This run uses the IHP SG13G2 PDK with a modified .lib file. The gates' delay, capacitance and power values were changed, so the results differ from those of the original IHP SG13G2. The other PDK files (.lef, .gds, wire RC) are unchanged.

## src/rtl/vga_dither_out.sv

```systemverilog
`default_nettype none
// ============================================================================
// Module   : vga_dither_out
// Brief    : Aligns sync/blanking with the pipelined pixel, applies a 4x4
//            ordered dither down to 2-bit RGB and drives the TinyVGA PMOD bus.
// Revision : 1.0  initial release
// ============================================================================
module vga_dither_out #(
    parameter int PIPE_DELAY = 2,
    parameter bit TEMPORAL   = 1'b1
) (
    input  logic       clk,
    input  logic       reset,
    input  logic       hsync_i,
    input  logic       vsync_i,
    input  logic       display_on_i,
    input  logic [9:0] hpos_i,
    input  logic [9:0] vpos_i,
    input  logic [7:0] pix_i,
    output logic [7:0] uo_out,
    output logic [1:0] frame_cnt
);

    localparam int c_TAP_W = 7;

    logic [c_TAP_W-1:0] w_tap_in;
    logic [c_TAP_W-1:0] w_tap_d;
    logic               w_hsync_d;
    logic               w_vsync_d;
    logic               w_display_on_d;
    logic [1:0]         w_hpos_d;
    logic [1:0]         w_vpos_d;
    logic [1:0]         w_x;
    logic [3:0]         w_thresh;
    logic [1:0]         w_r_q;
    logic [1:0]         w_g_q;
    logic [1:0]         w_b_q;
    logic               w_unused;

    logic [7:0]         r_uo_out;
    logic [1:0]         r_frame_cnt;
    logic               r_vsync_prev;
    logic               r_edge_armed;

    assign w_tap_in = {hsync_i, vsync_i, display_on_i, hpos_i[1:0], vpos_i[1:0]};
    assign w_unused = &{1'b0, hpos_i[9:2], vpos_i[9:2], pix_i[1:0]};

    generate
        if (PIPE_DELAY == 0) begin : g_no_delay
            assign w_tap_d = w_tap_in;
        end else begin : g_delay
            logic [c_TAP_W-1:0] r_pipe [PIPE_DELAY];

            always_ff @(posedge clk or posedge reset) begin
                if (reset) begin
                    for (int i = 0; i < PIPE_DELAY; i++) begin
                        r_pipe[i] <= '0;
                    end
                end else begin
                    r_pipe[0] <= w_tap_in;
                    for (int i = 1; i < PIPE_DELAY; i++) begin
                        r_pipe[i] <= r_pipe[i-1];
                    end
                end
            end

            assign w_tap_d = r_pipe[PIPE_DELAY-1];
        end
    endgenerate

    assign {w_hsync_d, w_vsync_d, w_display_on_d, w_hpos_d, w_vpos_d} = w_tap_d;

    function automatic logic [3:0] f_bayer(input logic [1:0] y, input logic [1:0] x);
        logic [3:0] v;
        case ({y, x})
            4'h0: v = 4'd0;   4'h1: v = 4'd8;   4'h2: v = 4'd2;   4'h3: v = 4'd10;
            4'h4: v = 4'd12;  4'h5: v = 4'd4;   4'h6: v = 4'd14;  4'h7: v = 4'd6;
            4'h8: v = 4'd3;   4'h9: v = 4'd11;  4'hA: v = 4'd1;   4'hB: v = 4'd9;
            4'hC: v = 4'd15;  4'hD: v = 4'd7;   4'hE: v = 4'd13;  default: v = 4'd5;
        endcase
        return v;
    endfunction

    // Round up when the two fractional bits (scaled to 0..12) exceed the threshold.
    function automatic logic [1:0] f_quant(input logic [3:0] c, input logic [3:0] thresh);
        logic [2:0] q;
        q = {1'b0, c[3:2]} + {2'b00, ({c[1:0], 2'b00} > thresh)};
        return (q > 3'd3) ? 2'd3 : q[1:0];
    endfunction

    assign w_x      = w_hpos_d + (TEMPORAL ? r_frame_cnt : 2'd0);
    assign w_thresh = f_bayer(w_vpos_d, w_x);
    assign w_r_q    = w_display_on_d ? f_quant(pix_i[7:4], w_thresh) : 2'b00;
    assign w_g_q    = w_display_on_d ? f_quant(pix_i[6:3], w_thresh) : 2'b00;
    assign w_b_q    = w_display_on_d ? f_quant(pix_i[5:2], w_thresh) : 2'b00;

    always_ff @(posedge clk or posedge reset) begin
        if (reset) begin
            r_uo_out <= 8'h00;
        end else begin
            r_uo_out <= {w_hsync_d, w_b_q[0], w_g_q[0], w_r_q[0],
                         w_vsync_d, w_b_q[1], w_g_q[1], w_r_q[1]};
        end
    end

    // The armed flag discards the first edge after reset, whose "previous"
    // vsync value is only the reset value rather than an observed one.
    always_ff @(posedge clk or posedge reset) begin
        if (reset) begin
            r_vsync_prev <= 1'b0;
            r_edge_armed <= 1'b0;
            r_frame_cnt  <= 2'd0;
        end else begin
            r_vsync_prev <= w_vsync_d;
            r_edge_armed <= 1'b1;
            if (r_edge_armed && w_vsync_d && !r_vsync_prev) begin
                r_frame_cnt <= r_frame_cnt + 2'd1;
            end
        end
    end

    assign uo_out    = r_uo_out;
    assign frame_cnt = r_frame_cnt;

endmodule
`default_nettype wire

```

## config.mk

```make
export PLATFORM = ihp-sg13g2
export DESIGN_NAME = vga_dither_out
export DESIGN_NICKNAME = d
export VERILOG_FILES = /design/src/rtl/vga_dither_out.sv
export SDC_FILE = /design/constraint.sdc
export NUM_CORES = 1
export LEC_CHECK = 0
export BUFFER_PORTS_ARGS = -buffer_cell sg13g2_buf_2
export CORE_MARGIN = 20
export CORE_UTILIZATION = 35
export DETAILED_ROUTE_END_ITERATION = 10
export LIB_FILES = /design/modified/sg13g2_stdcell_typ_1p20V_25C.lib
export MAX_ROUTING_LAYER = Metal4
export PLACE_DENSITY = 0.67
export RECOVER_POWER = 100
export SYNTH_ARGS = -nofsm -noshare
export SYNTH_HDL_FRONTEND = slang
export SYNTH_SLANG_ARGS = --single-unit
```

## constraint.sdc

```tcl
create_clock -name clk -period 1.9 [get_ports clk]
set_input_delay 0 -clock clk [delete_from_list [all_inputs] [get_ports clk]]
set_output_delay 0 -clock clk [all_outputs]
set_load 0.01 [all_outputs]
```

## ihp-sg13g2_excerpts/config.mk

```make
# From ihp-sg13g2/config.mk (excerpt)
# A value set with ?= is a default, which the design's own settings replace.
export DONT_USE_CELLS += \
sg13g2_lgcp_1 \
sg13g2_sighold \
sg13g2_slgcp_1 \
sg13g2_dfrbp_2
export IO_PLACER_V ?= Metal2
export IO_PLACER_H ?= Metal3
export CORE_MARGIN ?= 17.5
export PLACE_DENSITY ?= 0.65
export MIN_ROUTING_LAYER    ?= Metal2
export MAX_ROUTING_LAYER    ?= Metal5
```

## ihp-sg13g2_excerpts/tech.lef

```lef
# From ihp-sg13g2/lef/sg13g2_tech.lef (excerpt)
LAYER Metal1
  TYPE ROUTING ;
  DIRECTION HORIZONTAL ;
  PITCH 0.42 ;
  WIDTH 0.16 ;
END Metal1
LAYER Metal2
  TYPE ROUTING ;
  DIRECTION VERTICAL ;
  PITCH 0.48 ;
  WIDTH 0.20 ;
END Metal2
LAYER Metal3
  TYPE ROUTING ;
  DIRECTION HORIZONTAL ;
  PITCH 0.42 ;
  WIDTH 0.20 ;
END Metal3
LAYER Metal4
  TYPE ROUTING ;
  DIRECTION VERTICAL ;
  PITCH 0.48 ;
  WIDTH 0.20 ;
END Metal4
LAYER Metal5
  TYPE ROUTING ;
  DIRECTION HORIZONTAL ;
  PITCH 0.42 ;
  WIDTH 0.20 ;
END Metal5
# From ihp-sg13g2/lef/sg13g2_stdcell.lef (excerpt)
SITE CoreSite
  CLASS CORE ;
  SIZE 0.48 BY 3.78 ;
END CoreSite
```

## ihp-sg13g2_excerpts/setRC.tcl

```tcl
# From ihp-sg13g2/setRC.tcl (excerpt)
# Resistance in kohm and capacitance in pF, per um of wire. Final timing uses extracted values instead.
set_layer_rc -layer Metal2 -resistance 2.53519E-03 -capacitance 1.69121E-04
set_layer_rc -layer Metal3 -resistance 1.54329E-03 -capacitance 1.82832E-04
set_layer_rc -layer Metal4 -resistance 6.31424E-04 -capacitance 1.66454E-04
set_layer_rc -layer Metal5 -resistance 6.84051E-04 -capacitance 8.57431E-05
set_wire_rc -signal -resistance 2.07259E-03 -capacitance 1.73072E-04
set_wire_rc -clock -resistance 2.48603E-03 -capacitance 1.44812E-04
```

## ihp-sg13g2_excerpts/modified/cells.lib

```liberty
/* modified .lib (not the original values) */
/* An excerpt, not the whole library; the values are the modified ones that the flow read. Cells:
   for some kinds of gate, the type with the most total area after synthesis of the first run. Some
   cells of the worst setup path after synthesis of the first run are included. Some of that path's
   arcs have their delay table, with only the index points near the path's slews and loads. Of an
   arc's conditions, only those that set its delay on the path are kept. Further tables are
   examples, with their first few index points only. Other cells, attributes and tables are omitted.
   */
/* /design/modified/sg13g2_stdcell_typ_1p20V_25C.lib (modified) */
library (sg13g2_stdcell_typ_1p20V_25C) {
  delay_model : table_lookup;
  capacitive_load_unit (1,pf);
  leakage_power_unit : "1pW";
  time_unit : "1ns";
  voltage_unit : "1V";
  nom_voltage : 1.2;
  power_lut_template (POWER_7x7ds1) {
    variable_1 : input_transition_time;
    variable_2 : total_output_net_capacitance;
  }
  lu_table_template (TIMING_DELAY_7x7ds1) {
    variable_1 : input_net_transition;
    variable_2 : total_output_net_capacitance;
  }
  power_lut_template (passive_POWER_7x1ds1) {
    variable_1 : input_transition_time;
  }
  cell (sg13g2_a21o_2) {
    area : 14.5152;
    pin (X) {
      direction : "output";
      function : "((A1*A2)+B1)";
      timing () {
        related_pin : "A2";
        timing_sense : positive_unate;
        timing_type : combinational;
        when : "!B1";
        cell_rise (TIMING_DELAY_7x7ds1) {
          index_1 ("0.174, 0.3294");
          index_2 ("0.001, 0.0468");
          values ( \
            "0.193141, 0.295491", \
            "0.243106, 0.349644" \
          );
        }
      }
    }
    pin (A1) {
      direction : "input";
      capacitance : 0.00324658;
    }
    pin (A2) {
      direction : "input";
      capacitance : 0.00323947;
    }
    pin (B1) {
      direction : "input";
      capacitance : 0.00307835;
    }
  }
  cell (sg13g2_a21oi_1) {
    area : 9.072;
    cell_leakage_power : 96.1607;
    pin (Y) {
      direction : "output";
      function : "!((A1*A2)+B1)";
      internal_power () {
        related_pin : "B1";
        rise_power (POWER_7x7ds1) {
          index_1 ("0.0186, 0.0966, 0.174");
          index_2 ("0.001, 0.0234");
          values ( \
            "0.00229297, 0.00275047", \
            "0.00223219, 0.00249601", \
            "0.00238965, 0.00241774" \
          );
        }
      }
    }
    pin (A1) {
      direction : "input";
      capacitance : 0.00337559;
    }
    pin (A2) {
      direction : "input";
      capacitance : 0.00341543;
    }
    pin (B1) {
      direction : "input";
      capacitance : 0.00322368;
    }
  }
  cell (sg13g2_and4_1) {
    area : 14.5152;
    cell_leakage_power : 69.8781;
    pin (X) {
      direction : "output";
      function : "(A*B*C*D)";
      timing () {
        related_pin : "D";
        timing_sense : positive_unate;
        timing_type : combinational;
        cell_rise (TIMING_DELAY_7x7ds1) {
          index_1 ("0.0186, 0.0966, 0.174");
          index_2 ("0.001, 0.0234");
          values ( \
            "0.22347, 0.356024", \
            "0.26819, 0.401357", \
            "0.301035, 0.435875" \
          );
        }
      }
    }
    pin (A) {
      direction : "input";
      capacitance : 0.00241717;
    }
    pin (B) {
      direction : "input";
      capacitance : 0.00254571;
    }
    pin (C) {
      direction : "input";
      capacitance : 0.00254101;
    }
    pin (D) {
      direction : "input";
      capacitance : 0.00254913;
    }
  }
  cell (sg13g2_buf_1) {
    area : 7.2576;
    cell_leakage_power : 49.6426;
    pin (X) {
      direction : "output";
      function : "A";
      timing () {
        related_pin : "A";
        timing_sense : positive_unate;
        timing_type : combinational;
        cell_rise (TIMING_DELAY_7x7ds1) {
          index_1 ("0.0186, 0.0966, 0.174");
          index_2 ("0.001, 0.0234");
          values ( \
            "0.0482099, 0.111856", \
            "0.0804851, 0.144751", \
            "0.100674, 0.165656" \
          );
        }
      }
    }
    pin (A) {
      direction : "input";
      capacitance : 0.00242183;
    }
  }
  cell (sg13g2_dfrbpq_1) {
    area : 48.9888;
    cell_leakage_power : 444.149;
    pin (Q) {
      direction : "output";
      function : "IQ";
      timing () {
        related_pin : "CLK";
        timing_sense : non_unate;
        timing_type : rising_edge;
        cell_rise (TIMING_DELAY_7x7ds1) {
          index_1 ("0.0186, 0.0966");
          index_2 ("0.0234, 0.039");
          values ( \
            "0.225987, 0.270169", \
            "0.264896, 0.309197" \
          );
        }
      }
    }
    pin (CLK) {
      direction : "input";
      capacitance : 0.00340671;
      internal_power () {
        rise_power (passive_POWER_7x1ds1) {
          index_1 ("0.0186, 0.0966");
          values ( \
            "0.0153551, 0.0148181" \
          );
        }
      }
    }
    pin (D) {
      direction : "input";
      capacitance : 0.00174613;
    }
    pin (RESET_B) {
      direction : "input";
      capacitance : 0.00625659;
    }
    ff (IQ,IQN) {
      clear : "RESET_B'";
      clocked_on : "CLK";
      next_state : "D";
    }
  }
  cell (sg13g2_inv_1) {
    area : 5.4432;
    cell_leakage_power : 44.1022;
    pin (Y) {
      direction : "output";
      function : "!(A)";
      timing () {
        related_pin : "A";
        timing_sense : negative_unate;
        timing_type : combinational;
        cell_rise (TIMING_DELAY_7x7ds1) {
          index_1 ("0.0186, 0.0966");
          index_2 ("0.001, 0.0234, 0.039");
          values ( \
            "0.0320809, 0.132439, 0.199894", \
            "0.0621401, 0.198711, 0.268854" \
          );
        }
      }
      internal_power () {
        related_pin : "A";
        rise_power (POWER_7x7ds1) {
          index_1 ("0.0186, 0.0966");
          index_2 ("0.001, 0.0234");
          values ( \
            "0.00220164, 0.00283117", \
            "0.00220098, 0.00248073" \
          );
        }
      }
    }
    pin (A) {
      direction : "input";
      capacitance : 0.00301082;
    }
  }
  cell (sg13g2_mux2_1) {
    area : 18.144;
    cell_leakage_power : 221.705;
    pin (X) {
      direction : "output";
      function : "(!S*A0)+(S*A1)";
      timing () {
        related_pin : "A0";
        timing_sense : positive_unate;
        timing_type : combinational;
        cell_rise (TIMING_DELAY_7x7ds1) {
          index_1 ("0.0186, 0.0966, 0.174");
          index_2 ("0.001, 0.0234");
          values ( \
            "0.103424, 0.195873", \
            "0.149915, 0.242799", \
            "0.181552, 0.275605" \
          );
        }
      }
    }
    pin (A0) {
      direction : "input";
      capacitance : 0.00255811;
    }
    pin (A1) {
      direction : "input";
      capacitance : 0.00265384;
    }
    pin (S) {
      direction : "input";
      capacitance : 0.00464629;
    }
  }
  cell (sg13g2_nand3_1) {
    area : 9.072;
    cell_leakage_power : 54.9264;
    pin (Y) {
      direction : "output";
      function : "!(A*B*C)";
      timing () {
        related_pin : "A";
        timing_sense : negative_unate;
        timing_type : combinational;
        cell_rise (TIMING_DELAY_7x7ds1) {
          index_1 ("0.0186, 0.0966");
          index_2 ("0.001, 0.0234");
          values ( \
            "0.028949, 0.101008", \
            "0.0557024, 0.149576" \
          );
        }
      }
    }
    pin (A) {
      direction : "input";
      capacitance : 0.0038013;
    }
    pin (B) {
      direction : "input";
      capacitance : 0.00397253;
    }
    pin (C) {
      direction : "input";
      capacitance : 0.0039325;
    }
  }
  cell (sg13g2_nor3_1) {
    area : 9.072;
    cell_leakage_power : 45.6404;
    pin (Y) {
      direction : "output";
      function : "!(A+B+C)";
      timing () {
        related_pin : "B";
        timing_sense : negative_unate;
        timing_type : combinational;
        cell_fall (TIMING_DELAY_7x7ds1) {
          index_1 ("0.0186, 0.0966");
          index_2 ("0.001, 0.0234, 0.039");
          values ( \
            "0.0328322, 0.0921728, 0.132188", \
            "0.0666364, 0.148098, 0.191066" \
          );
        }
      }
    }
    pin (A) {
      direction : "input";
      capacitance : 0.00258944;
    }
    pin (B) {
      direction : "input";
      capacitance : 0.00259914;
    }
    pin (C) {
      direction : "input";
      capacitance : 0.00249293;
    }
  }
  cell (sg13g2_o21ai_1) {
    area : 9.072;
    cell_leakage_power : 103.845;
    pin (Y) {
      direction : "output";
      function : "!((A1+A2)*B1)";
      timing () {
        related_pin : "A1";
        timing_sense : negative_unate;
        timing_type : combinational;
        cell_rise (TIMING_DELAY_7x7ds1) {
          index_1 ("0.0186, 0.0966, 0.174");
          index_2 ("0.001, 0.0234");
          values ( \
            "0.0815466, 0.272825", \
            "0.116325, 0.312359", \
            "0.138938, 0.346193" \
          );
        }
      }
    }
    pin (A1) {
      direction : "input";
      capacitance : 0.00306811;
    }
    pin (A2) {
      direction : "input";
      capacitance : 0.00303995;
    }
    pin (B1) {
      direction : "input";
      capacitance : 0.00292076;
    }
  }
  cell (sg13g2_or2_1) {
    area : 9.072;
    cell_leakage_power : 108.001;
    pin (X) {
      direction : "output";
      function : "(A+B)";
      timing () {
        related_pin : "A";
        timing_sense : positive_unate;
        timing_type : combinational;
        cell_rise (TIMING_DELAY_7x7ds1) {
          index_1 ("0.0186, 0.0966");
          index_2 ("0.001, 0.0234");
          values ( \
            "0.0569304, 0.123564", \
            "0.0944657, 0.161628" \
          );
        }
      }
    }
    pin (A) {
      direction : "input";
      capacitance : 0.00249344;
    }
    pin (B) {
      direction : "input";
      capacitance : 0.00232009;
    }
  }
  cell (sg13g2_tiehi) {
    area : 7.2576;
    cell_leakage_power : 29.033;
    pin (L_HI) {
      direction : "output";
      function : "1";
    }
  }
  cell (sg13g2_xnor2_1) {
    area : 14.5152;
    cell_leakage_power : 101.279;
    pin (Y) {
      direction : "output";
      function : "!(A^B)";
      timing () {
        related_pin : "A";
        timing_sense : non_unate;
        timing_type : combinational;
        cell_rise (TIMING_DELAY_7x7ds1) {
          index_1 ("0.0186, 0.0966, 0.174, 0.3294");
          index_2 ("0.0234, 0.039");
          values ( \
            "0.255389, 0.378595", \
            "0.299459, 0.423164", \
            "0.337523, 0.462297", \
            "0.404851, 0.53764" \
          );
        }
      }
    }
    pin (A) {
      direction : "input";
      capacitance : 0.00646506;
    }
    pin (B) {
      direction : "input";
      capacitance : 0.00585156;
    }
  }
}
```

# results with the modified .lib
## Word level (Yosys, flattened, before mapping)

Memories as Yosys holds them, arrays and structs flattened.
Cells that the tools add are included.

| storage, ports and cells | value |
|---|---|
| register bits after elaboration | 26 |
| ROM bits | 64 |
| input bits | 33 |
| output and inout bits | 10 |
| logic and storage cells | 27 |
| memories kept | 1 |

| cells by class | value |
|---|---|
| add/subtract/negate cells | 5 |
| $lt $le $gt $ge | 6 |
| muxes and demuxes | 6 |
| reduce and logical (&&, ||, !) cells | 3 |

Memories:

| memory | words | bits a word | read ports | clocked after memory_dff | wr ports | line | text |
|---|---|---|---|---|---|---|---|
| (no name shown) | 16 | 4 | 1 | 0 | 0 | 75 | `case ({y, x})` |

Operator list:

| kind | number |
|---|---|
| $gt 4x4->1 | 3 |
| $mux 2 | 6 |
| $add 2x1->3 | 3 |
| $gt 3x2->1 const B | 3 |
| $add 2x1->2 const B | 1 |
| $add 2x2->2 | 1 |
| $logic_and 1x1->1 | 2 |
| $logic_not 1->1 | 1 |

## Depth between registers and ports, before layout

Gate-level depths: netlist of the first run.
An unclocked memory read counts as a cell.

| logic depth | value |
|---|---|
| word-level depth | 7 |
| gate-level depth with buffers | 4 |
| gate-level depth less buffers | 4 |

## Least setup slack after synthesis of the first run

OpenSTA, ideal clock, no wires.

| timing path | value |
|---|---|
| kind | register -> register |
| start | register r_frame_cnt[0], in the netlist frame_cnt[0] |
| end | register r_uo_out[5], in the netlist uo_out[5] |
| library setup time | 0.130 ns |
| data arrival time | 1.155 ns |
| data required time | 1.770 ns |
| path slack | 0.615 ns |
| stages on the path, launching flop included | 5 |
| buffers on the path | 0 |
| period minus slack after synthesis | 1.285 ns |
| cell sequence | dfrbpq_1 > xnor2_1 > a21o_2 > and4_1 > nor3_1 |

| between the ends | value |
|---|---|
| cells in the longest elaborated chain, start to end | 7 |

Ends and longest elaborated chain:

| element | line | text |
|---|---|---|
| start: declaration | 41 | `logic [1:0] r_frame_cnt;` |
| start signal: assignment | 117 | `r_frame_cnt <= r_frame_cnt + 2'd1;` |
| $add 2x2->2 (*) | 91 | `assign w_x = w_hpos_d + (TEMPORAL ? r_frame_cnt : 2'd0);` |
| $mem_v2 16x4 (*) | - |  |
| $gt 4x4->1 (*) | 87 | `q = {1'b0, c[3:2]} + {2'b00, ({c[1:0], 2'b00} > thresh)};` |
| $add 2x1->3 (*) | 87 |  |
| $gt 3x2->1 | 88 | `return (q > 3'd3) ? 2'd3 : q[1:0];` |
| $mux 2 (*) | 88 |  |
| $mux 2 (*) | 94 | `assign w_g_q = w_display_on_d ? f_quant(pix_i[6:3], w_thresh) : 2'b00;` |
| net w_g_q[0] | 36 | `logic [1:0] w_g_q;` |
| end signal: assignment | 101 | `r_uo_out <= {w_hsync_d, w_b_q[0], w_g_q[0], w_r_q[0],` |
| end: declaration | 40 | `logic [7:0] r_uo_out;` |

Mark *: on every way through the listed nets, which the timed path passes. The rest lies on a longest branch.
A chain may end at the register's enable or synchronous reset.

## Worst setup path after layout of the first run

Same ends and word-level chain as after synthesis.

## Cells and area after synthesis of the first run, for the excerpt's cell types

Cells by type:

| cell type | number | area (µm²) |
|---|---|---|
| dfrbpq_1 | 21 | 1028.8 |
| a21oi_1 | 8 | 72.6 |
| inv_1 | 8 | 43.5 |
| xnor2_1 | 3 | 43.5 |
| o21ai_1 | 4 | 36.3 |
| and4_1 | 2 | 29.0 |
| nor3_1 | 3 | 27.2 |
| mux2_1 | 1 | 18.1 |
| nand3_1 | 2 | 18.1 |
| or2_1 | 2 | 18.1 |
| a21o_2 | 1 | 14.5 |
| buf_1 | 1 | 7.3 |
| tiehi | 1 | 7.3 |
| types not in the excerpt (10) | 13 | 145.1 |
| all cells | 70 | 1509.5 |

## Cell delays on the worst setup path before layout of the first run

OpenSTA, ideal clock, no wires.

| start of the path | value |
|---|---|
| kind | register -> register |
| launch clock arrival | 0.0000 ns |

Arcs:

| cell type | arc | edges | input slew (ns) | fanout | output load (pF) | arc delay (ns) |
|---|---|---|---|---|---|---|
| dfrbpq_1 | CLK -> Q | rise -> rise | 0.0000 | 5 | 0.0328 | 0.2432 |
| xnor2_1 | A -> Y | rise -> rise | 0.1434 | 7 | 0.0254 | 0.3385 |
| a21o_2 | A2 -> X | rise -> rise | 0.3287 | 3 | 0.0102 | 0.2642 |
| and4_1 | D -> X | rise -> rise | 0.0587 | 1 | 0.0026 | 0.2559 |
| nor3_1 | B -> Y | rise -> fall | 0.0600 | 1 | 0.0018 | 0.0532 |

| end of the path | value |
|---|---|
| data arrival time | 1.1550 ns |
| data required time | 1.7702 ns |
| path slack | 0.6152 ns |

# results with the modified .lib
==> impl_metrics.env, run 1 <==
export IMPL_maxSlewHeadroom=0.833
export IMPL_rsz0062_at_grt="no"
export IMPL_routabilityCongestion=0.619
export IMPL_ys_seq_area_frac=0.682
export IMPL_finalPower_mw=1.28
export IMPL_coreArea_mm2=0.00395
export IMPL_clk_path_buf_depth=2
export IMPL_grt_pass1_vias=580
export IMPL_yosysTopAreaCell="dfrbpq_1"
export IMPL_final_min_clock_period_ns=1.42
export IMPL_drv_fanout=0
export IMPL_powerDensity_mw_per_mm2=688
export IMPL_tightest_slew_ns=0.418
export IMPL_insertion_delay_ns=0.19
export IMPL_initial_core_util=0.382
export IMPL_postCtsResizedCells=0
export IMPL_critical_path_endpoint_type="flop"
export IMPL_setup_viol_count_final=0
export IMPL_synthTopCellsByCount="dfrbpq_1 (21), a21oi_1 (8), inv_1 (8), o21ai_1 (4)"
export IMPL_wl_per_cell_um=21.0
export IMPL_cts_tree="done"
export IMPL_path_class="flop to flop"
export IMPL_drt_wl_total_um=2220
export IMPL_grtUsageTotal=0.0426
export IMPL_cp_required_ns=1.97
export IMPL_synth_ff_type="dfrbpq_1"
export IMPL_ys_warn_count=1
export IMPL_synth_cells=70
export IMPL_synth_cell_types=23
export IMPL_leakage_nw=75.6
export IMPL_drv_slew=0
export IMPL_dpl_instance_area_mm2=0.00172
export IMPL_cts_setup_buffers=0
export IMPL_yosysMostFrequentCell="dfrbpq_1"
export IMPL_root_buffer="buf_2"
export IMPL_first_pass_iters=4
export IMPL_syn_cell_area_mm2=0.00151
export IMPL_cts_made_buffers=5
export IMPL_dr_total_vias=571
export IMPL_drtAntennaViolNets=0
export IMPL_ys_ff_latch=21
export IMPL_grt_overflow=0
export IMPL_numPortBuffers=22
export IMPL_grt_max_degree=9
export IMPL_skew_ns=0.00382
export IMPL_syn2layout_area_growth_pct=23.3
export IMPL_status="completed"
export IMPL_cts_sinks=21
export IMPL_holdCritPathClass="input port to flop"
export IMPL_antenna_found_initial=0
export IMPL_tap_cells=0
export IMPL_irDropWorstVdd_v=0.00629
export IMPL_synth_top_cell_area_share=0.682
export IMPL_crit_arrival_ns=1.49
export IMPL_fin_setup_tns_ns=0
export IMPL_nets=138
export IMPL_clk_pin_slew_worst_paths_ns=0.07
export IMPL_rows=16
export IMPL_fmax_mhz=706
export IMPL_cap_violations=0
export IMPL_ios=43
export IMPL_drt_vias_per_instance=5.39
export IMPL_finalInstanceArea_mm2=0.00186
export IMPL_worst_setup_path_start_kind="flop"
export IMPL_synth_fp_nets=103
export IMPL_drive_above_1_share=0.198
export IMPL_final_period_utilization=0.746
export IMPL_num_fill_cells=225
export IMPL_hold_ws_ns=0.0195
export IMPL_hold_viol=0
export IMPL_critPathMaxFanout=7
export IMPL_hold_buffers=5
export IMPL_avgSynthCellArea_um2=21.6
export IMPL_diodes=0
export IMPL_h_tree_depth=2
export IMPL_drc=0
export IMPL_die_area_mm2=0.0112
export IMPL_die_h_um=106
export IMPL_dr_first_iter_drc_count=61
export IMPL_grt_pass1_wl_um=3460
export IMPL_synth_area_leaders="dfrbpq_1 (68%), a21oi_1 (4.8%), inv_1 (2.9%)"
export IMPL_die_w_um=106
[cell usage in the layout, fill, tap and decap left out, drive strengths merged, types with 2 or more instances in the layout]
master,instances
nor3,4
nor2,2
xnor2,3
dfrbpq,21
buf,32
xor2,2
a21oi,8
o21ai,4
or2,2
inv,8
nor2b,2
dlygate4sd3,5
and4,2
nand3,2
[per-stage QoR]
stage | utilization | worst slack, ns | instances
after floorplan | - | 0.615 | 70
after global placement | 0.435 | 0.528 | 93
after detailed placement | 0.435 | 0.539 | 93
after CTS | 0.478 | 0.499 | 106
after global routing | 0.472 | 0.359 | 106
final | 0.472 | 0.483 | 106
[power breakdown]
group / total, mW / internal, mW / switching, mW
Sequential: 0.921 / 0.900 / 0.0213
Combinational: 0.161 / 0.0749 / 0.0866
Clock: 0.199 / 0.0960 / 0.103
Total: 1.28 / 1.07 / 0.211
[flip-flops by register name (all words and copies together), names as in the netlist]
name	count
r_edge_armed	1
g_delay.r_pipe	5
frame_cnt	2
uo_out	8
w_tap_d	5
[metal layers]
layer | track usage | vias up | wire [µm]
Metal1 | - | 322 | -
Metal2 | 0.0758 | 245 | 1200
Metal3 | 0.0496 | 4 | 1010
Metal4 | 0 | 0 | 19
Metal5 | - | - | 0
[cell families after synthesis]
group / count (synthesis) / synth area share
simple gates: 18 / 0.121
xor+xnor: 5 / 0.0481
other cells: 1 / 0.00481
buf+inv: 9 / 0.0337
flops: 21 / 0.682
compound gates: 15 / 0.0985
mux: 1 / 0.0120
[worst paths after layout]
kind	depth (start not counted)	startpoint	slack, ns	end
max	4	frame_cnt[0]	0.48	uo_out[5]
min reg2reg	0	w_tap_d[6]	0.20	uo_out[7]
max reg2reg	4	frame_cnt[0]	0.48	uo_out[5]
max in group asynchronous	3	reset	1.35	uo_out[4]
min in group asynchronous	2	reset	0.26	w_tap_d[2]
min	3	pix_i[6]	0.02	uo_out[4]
[worst max-delay path: stages (launching register included)]
cell and delay [ns]:
dfrbpq_1 0.27, xnor2_1 0.40, a21o_2 0.29, and4_1 0.27
nor3_1 0.06
[area by class of cell]
type	count	area, µm²	share of cell area
flip-flops and latches	21	1030	0.553
multi-input cells	39	415	0.223
repair buffers	29	278	0.149
clock buffers	8	88.9	0.0478
inverters	8	43.5	0.0234
tie cells	1	7.26	0.00390
Note: power is estimated with default switching activity, not from simulation.
==> run 2, diff against run 1 <==
PLACE_DENSITY = 0.69   (was 0.67)
clock period = 1.2 ns   (was 1.9 ns; I/O delays follow)
# results with the modified .lib
==> run 2 against run 1 <==
  * Via count up 9.5%
  * Sequential cell count unchanged
  * Critical path depth unchanged
  * Wire length increased by 13%
  * Fmax grew 18%
  * Register-to-register slack got worse by 0.48 ns
  * Hold slack gained 0.013 ns
  * Clock-buffer cell count stayed put
  * Sequential power grew 59%
  * Largest power group unchanged
==> impl_metrics.env, run 2 (synthesis gave the netlist of run 1 again) <==
export IMPL_hpwl_um=1860
export IMPL_cp_slowest_cell="mux2_1"
export IMPL_nets=145
export IMPL_tightest_slew_ns=0.307
export IMPL_holdPathStages=3
export IMPL_die_w_um=106
export IMPL_max_stage_delay_ns=0.29
export IMPL_final_min_clock_period_ns=1.20
export IMPL_grt_overflow=0
export IMPL_drt_wl_total_um=2510
export IMPL_cap_violations=0
export IMPL_critPathBufInv=0
export IMPL_holdCritPathClass="input port to flop"
export IMPL_worst_setup_path_start_kind="flop"
export IMPL_reg2reg_to="uo_out[5]"
export IMPL_grtUsageTotal=0.0467
export IMPL_critPathMaxFanout=2
export IMPL_insertion_delay_ns=0.19
export IMPL_crit_arrival_ns=1.24
export IMPL_layout_area_seq_mm2=0.00103
export IMPL_multi_input_area_um2=423
export IMPL_ios=43
export IMPL_tap_cells=0
export IMPL_grt_pass1_wl_um=3760
export IMPL_cts_tree="done"
export IMPL_critical_path_endpoint_type="flop"
export IMPL_die_area_mm2=0.0112
export IMPL_rrSetupSlack_ns=0.003
export IMPL_clk_pin_slew_worst_paths_ns=0.07
export IMPL_crit_chain="xor2_1 > mux2_1 > and4_1 > nor3_1"
export IMPL_final_period_utilization=0.997
export IMPL_cp_required_ns=1.24
export IMPL_drc=0
export IMPL_fmax_mhz=836
export IMPL_utilization=0.488
export IMPL_initial_core_util=0.382
export IMPL_irDropWorstVdd_v=0.00670
export IMPL_syn2layout_area_growth_pct=27.5
export IMPL_wl_per_cell_um=22.2
export IMPL_largest_register_ffs=8
export IMPL_place_ws_ns=0.0360
export IMPL_rows=16
export IMPL_drive_above_1_share=0.221
export IMPL_num_fill_cells=224
export IMPL_maxSlewHeadroom=0.878
export IMPL_setup_viol_count_final=0
export IMPL_h_tree_depth=2
export IMPL_drt_vias_per_instance=5.53
export IMPL_grt_max_degree=9
export IMPL_path_class="flop to flop"
export IMPL_die_h_um=106
export IMPL_final_cell_mix="dfrbpq_1 (20), buf_2 (18), buf_1 (18)"
export IMPL_drv_slew=0
export IMPL_rr_worst_depth=4
export IMPL_r2r_start="w_tap_d[2]"
export IMPL_setup_ws_ns=0.00335
export IMPL_hold_viol=0
export IMPL_skew_ns=0.00338
export IMPL_crit_family="simple AND/OR/NAND/NOR gates"
export IMPL_status="completed"
export IMPL_cts_made_buffers=5
export IMPL_leakage_nw=74.0
export IMPL_drv_fanout=0
export IMPL_dr_total_vias=625
export IMPL_first_pass_iters=4
export IMPL_instances_no_fill=113
export IMPL_numPortBuffers=22
export IMPL_grt_pass1_vias=596
export IMPL_coreArea_mm2=0.00395
export IMPL_final_common_cell="dfrbpq_1"
export IMPL_drtAntennaViolNets=0
export IMPL_hold_ws_ns=0.0325
export IMPL_finalPower_mw=2.09
export IMPL_dr_first_iter_drc_count=80
export IMPL_powerDensity_mw_per_mm2=1080
export IMPL_root_buffer="buf_2"
export IMPL_hp_start="pix_i[6]"
export IMPL_whs_endpoint="uo_out[4]"
export IMPL_routabilityCongestion=0.620
export IMPL_antenna_found_initial=0
export IMPL_clk_path_buf_depth=2
export IMPL_diodes=0
export IMPL_dp_cells=96
export IMPL_cts_sinks=21
-- run 2: cell types whose count changed in the layout (fill, tap and decap cells not counted), sizes merged --
cell and change:
buf +7
-- run 2: how the worst max path moves through the flow --
| stage | to | cells after the start | start | slack, ns |
|---|---|---|---|---|
| finish | uo_out[5] | 4 | w_tap_d[2] | 0.003 |
| global route | uo_out[5] | 4 | w_tap_d[2] | -0.06 |
| CTS | uo_out[5] | 4 | frame_cnt[0] | 0.02 |
| detailed placement | uo_out[5] | 4 | frame_cnt[0] | 0.04 |
| global placement | uo_out[4] | 4 | frame_cnt[0] | 0.08 |
| floorplan | uo_out[4] | 4 | frame_cnt[0] | 0.008 |
-- run 2: tightest hold or removal path: cells and delay by family --
family / cells / cell delay [ns]
and+or+nand+nor: 1 / 0.05
AOI/OAI and AO/OA: 1 / 0.07
buffers and inverters: 1 / 0.07
-- run 2: power breakdown --
part,switching [mW],internal [mW]
combinational,0.166,0.146
sequential,0.0290,1.43
clock,0.166,0.152
-- run 2: area by class of cell --
| cell class | count | share of cell area |
|---|---|---|
| Sequential cell | 21 | 0.535 |
| Tie cell | 1 | 0.00377 |
| Timing Repair Buffer | 36 | 0.172 |
| Clock buffer | 8 | 0.0462 |
| Inverter | 8 | 0.0236 |
| Multi-Input combinational cell | 39 | 0.220 |
-- run 2: metrics by stage --
stage                     cell area [µm²]  TNS [ns]
final                                1930         0
after global routing                 1930   -0.0907
after CTS                            1930         0
after detailed placement             1750         0
after global placement               1750         0
after floorplan                      1510         0
-- run 2: timing repair --
item | in CTS | in global routing
pin swaps | 0 | 5
endpoints found under the setup margin | 1 | 6
gates resized for setup | 0 | 1
hold buffers | 5 | 0
endpoints found under the hold margin | 5 | 0
setup buffers | 1 | 3
-- run 2: routing by layer --
| metal | part of all wire | global-route usage | up-vias | wire length [µm] |
|---|---|---|---|---|
| Metal4 | 0.061 | 0.000892 | 0 | 154 |
| Metal1 | - | - | 337 | - |
| Metal3 | 0.41 | 0.0450 | 32 | 1020 |
| Metal2 | 0.53 | 0.0950 | 256 | 1330 |
| Metal5 | 0 | - | - | 0 |
==> run 3, diff against run 2 <==
PLACE_DENSITY = 0.67   (was 0.69)
clock period = 1.38 ns   (was 1.2 ns; I/O delays follow)
# results with the modified .lib
==> run 3 against run 2 <==
  * Setup slack improved by 0.14 ns
  * Critical endpoint is now uo_out[6]
  * Clock skew about the same
  * Utilization decreased by 0.87 points
  * Critical path type unchanged
  * Clock power decreased by 13%
  * Sequential share of layout area increased by 0.88 points
==> impl_metrics.env, run 3 (synthesis gave the netlist of run 1 again) <==
export IMPL_status="completed"
export IMPL_r2r_start="frame_cnt[0]"
export IMPL_tap_cells=0
export IMPL_crit_family="XOR/XNOR gates"
export IMPL_wl_per_cell_um=21.8
export IMPL_largest_register_ffs=8
export IMPL_dp_cells=95
export IMPL_die_h_um=106
export IMPL_max_stage_delay_ns=0.27
export IMPL_grt_overflow=0
export IMPL_grt_pass1_wl_um=3640
export IMPL_grtUsageTotal=0.0455
export IMPL_leakage_nw=73.3
export IMPL_die_area_mm2=0.0112
export IMPL_die_w_um=106
export IMPL_dpl_instance_area_mm2=0.00173
export IMPL_hp_start="pix_i[6]"
export IMPL_finalInstanceArea_mm2=0.00189
export IMPL_critical_path_endpoint_type="flop"
export IMPL_insertion_delay_ns=0.20
export IMPL_layout_area_seq_mm2=0.00103
export IMPL_wl_metal2_um=1360
export IMPL_crit_path_frequent_cell="xnor2_1"
export IMPL_numPortBuffers=22
export IMPL_drt_wl_total_um=2390
export IMPL_worst_setup_path_start_kind="flop"
export IMPL_postCtsResizedCells=0
export IMPL_rr_worst_depth=5
export IMPL_drt_vias_per_instance=5.35
export IMPL_critPathBufInv=1
export IMPL_routabilityCongestion=0.619
export IMPL_dr_first_iter_drc_count=52
export IMPL_holdPathStages=3
export IMPL_root_buffer="buf_2"
export IMPL_instances_no_fill=110
export IMPL_multi_input_area_um2=415
export IMPL_cts_made_buffers=5
export IMPL_route_metal3_wl_um=1010
export IMPL_wl_metal4_um=26
export IMPL_clk_pin_slew_worst_paths_ns=0.07
export IMPL_hold_viol=0
export IMPL_syn2layout_area_growth_pct=25.2
export IMPL_first_pass_iters=4
export IMPL_cap_violations=0
export IMPL_final_period_utilization=0.894
export IMPL_routed_top_layer="Metal4"
export IMPL_utilization=0.479
export IMPL_nets=142
export IMPL_coreArea_mm2=0.00395
export IMPL_h_tree_depth=2
export IMPL_final_min_clock_period_ns=1.23
export IMPL_reg2reg_to="uo_out[6]"
export IMPL_initial_core_util=0.382
export IMPL_critPathMaxFanout=5
export IMPL_antenna_found_initial=0
export IMPL_irDropWorstVdd_v=0.00923
export IMPL_final_common_cell="dfrbpq_1"
export IMPL_rsz0062_at_grt="no"
export IMPL_place_ws_ns=0.160
export IMPL_dr_total_vias=588
export IMPL_path_class="flop to flop"
export IMPL_grt_pass1_vias=582
export IMPL_cts_sinks=21
export IMPL_cp_required_ns=1.46
export IMPL_fmax_mhz=810
export IMPL_fin_setup_tns_ns=0
export IMPL_drv_fanout=0
export IMPL_maxSlewHeadroom=0.894
export IMPL_setup_viol_count_final=0
export IMPL_whs_endpoint="uo_out[4]"
export IMPL_holdCritPathClass="input port to flop"
export IMPL_tightest_slew_ns=0.265
export IMPL_drtAntennaViolNets=0
export IMPL_diodes=0
export IMPL_crit_arrival_ns=1.32
export IMPL_crit_chain="xnor2_1 > buf_1 > xnor2_1 > a221oi_1 > or2_1"
export IMPL_setup_ws_ns=0.146
export IMPL_rrSetupSlack_ns=0.15
export IMPL_rows=16
export IMPL_clk_path_buf_depth=2
export IMPL_powerDensity_mw_per_mm2=950
export IMPL_final_cell_mix="dfrbpq_1 (21), buf_2 (17), buf_1 (16)"
export IMPL_drv_slew=0
export IMPL_skew_ns=0.00346
export IMPL_drive_above_1_share=0.191
export IMPL_cp_slowest_cell="dfrbpq_1"
export IMPL_grt_max_degree=9
export IMPL_hpwl_um=1880
export IMPL_ios=43
export IMPL_num_fill_cells=240
export IMPL_cts_tree="done"
export IMPL_drc=0
-- run 3: stage by stage --
stage	power (mW)	hold WS, ns
final	1.80	0.00807
after global placement	1.52	0.0904
after floorplan	1.44	0.0329
after CTS	1.81	0.0149
after global routing	1.86	0.00850
after detailed placement	1.53	0.0907
-- run 3: tightest hold or removal path, cell delays in order --
cell and delay [ns]:
buf_2 0.07, a21oi_1 0.06, nor3_1 0.05
-- run 3: layout make-up --
type	instances	area share
clock buffers	8	0.0470
inverters	8	0.0230
multi-input cells	39	0.220
flip-flops and latches	21	0.544
tie cells	1	0.00384
repair buffers	33	0.162
-- run 3: per-layer routing --
| layer | GRT usage | vias up |
|---|---|---|
| Metal5 | - | - |
| Metal4 | 0 | 0 |
| Metal3 | 0.0489 | 8 |
| Metal2 | 0.0865 | 249 |
| Metal1 | - | 331 |
-- run 3: how the worst max path moves through the flow --
stage | from | endpoint | slack, ns | depth (start not counted)
final | frame_cnt[0] | uo_out[6] | 0.15 | 5
after CTS | frame_cnt[0] | uo_out[6] | 0.12 | 5
after global placement | frame_cnt[0] | uo_out[4] | 0.19 | 4
after global routing | frame_cnt[0] | uo_out[6] | 0.04 | 5
after detailed placement | frame_cnt[0] | uo_out[6] | 0.16 | 5
after floorplan | frame_cnt[0] | uo_out[5] | 0.1 | 4
-- run 3: power breakdown --
| group | switching (mW) | internal (mW) | total [mW] |
|---|---|---|---|
| sequential | 0.0303 | 1.24 | 1.27 |
| clock | 0.146 | 0.132 | 0.278 |
| combinational | 0.131 | 0.118 | 0.249 |
-- run 3: timing repair --
action                     CTS  global route
setup endpoints to repair    0             1
hold buffers                 5             0
hold endpoints to repair     5             0
setup buffers                0             2
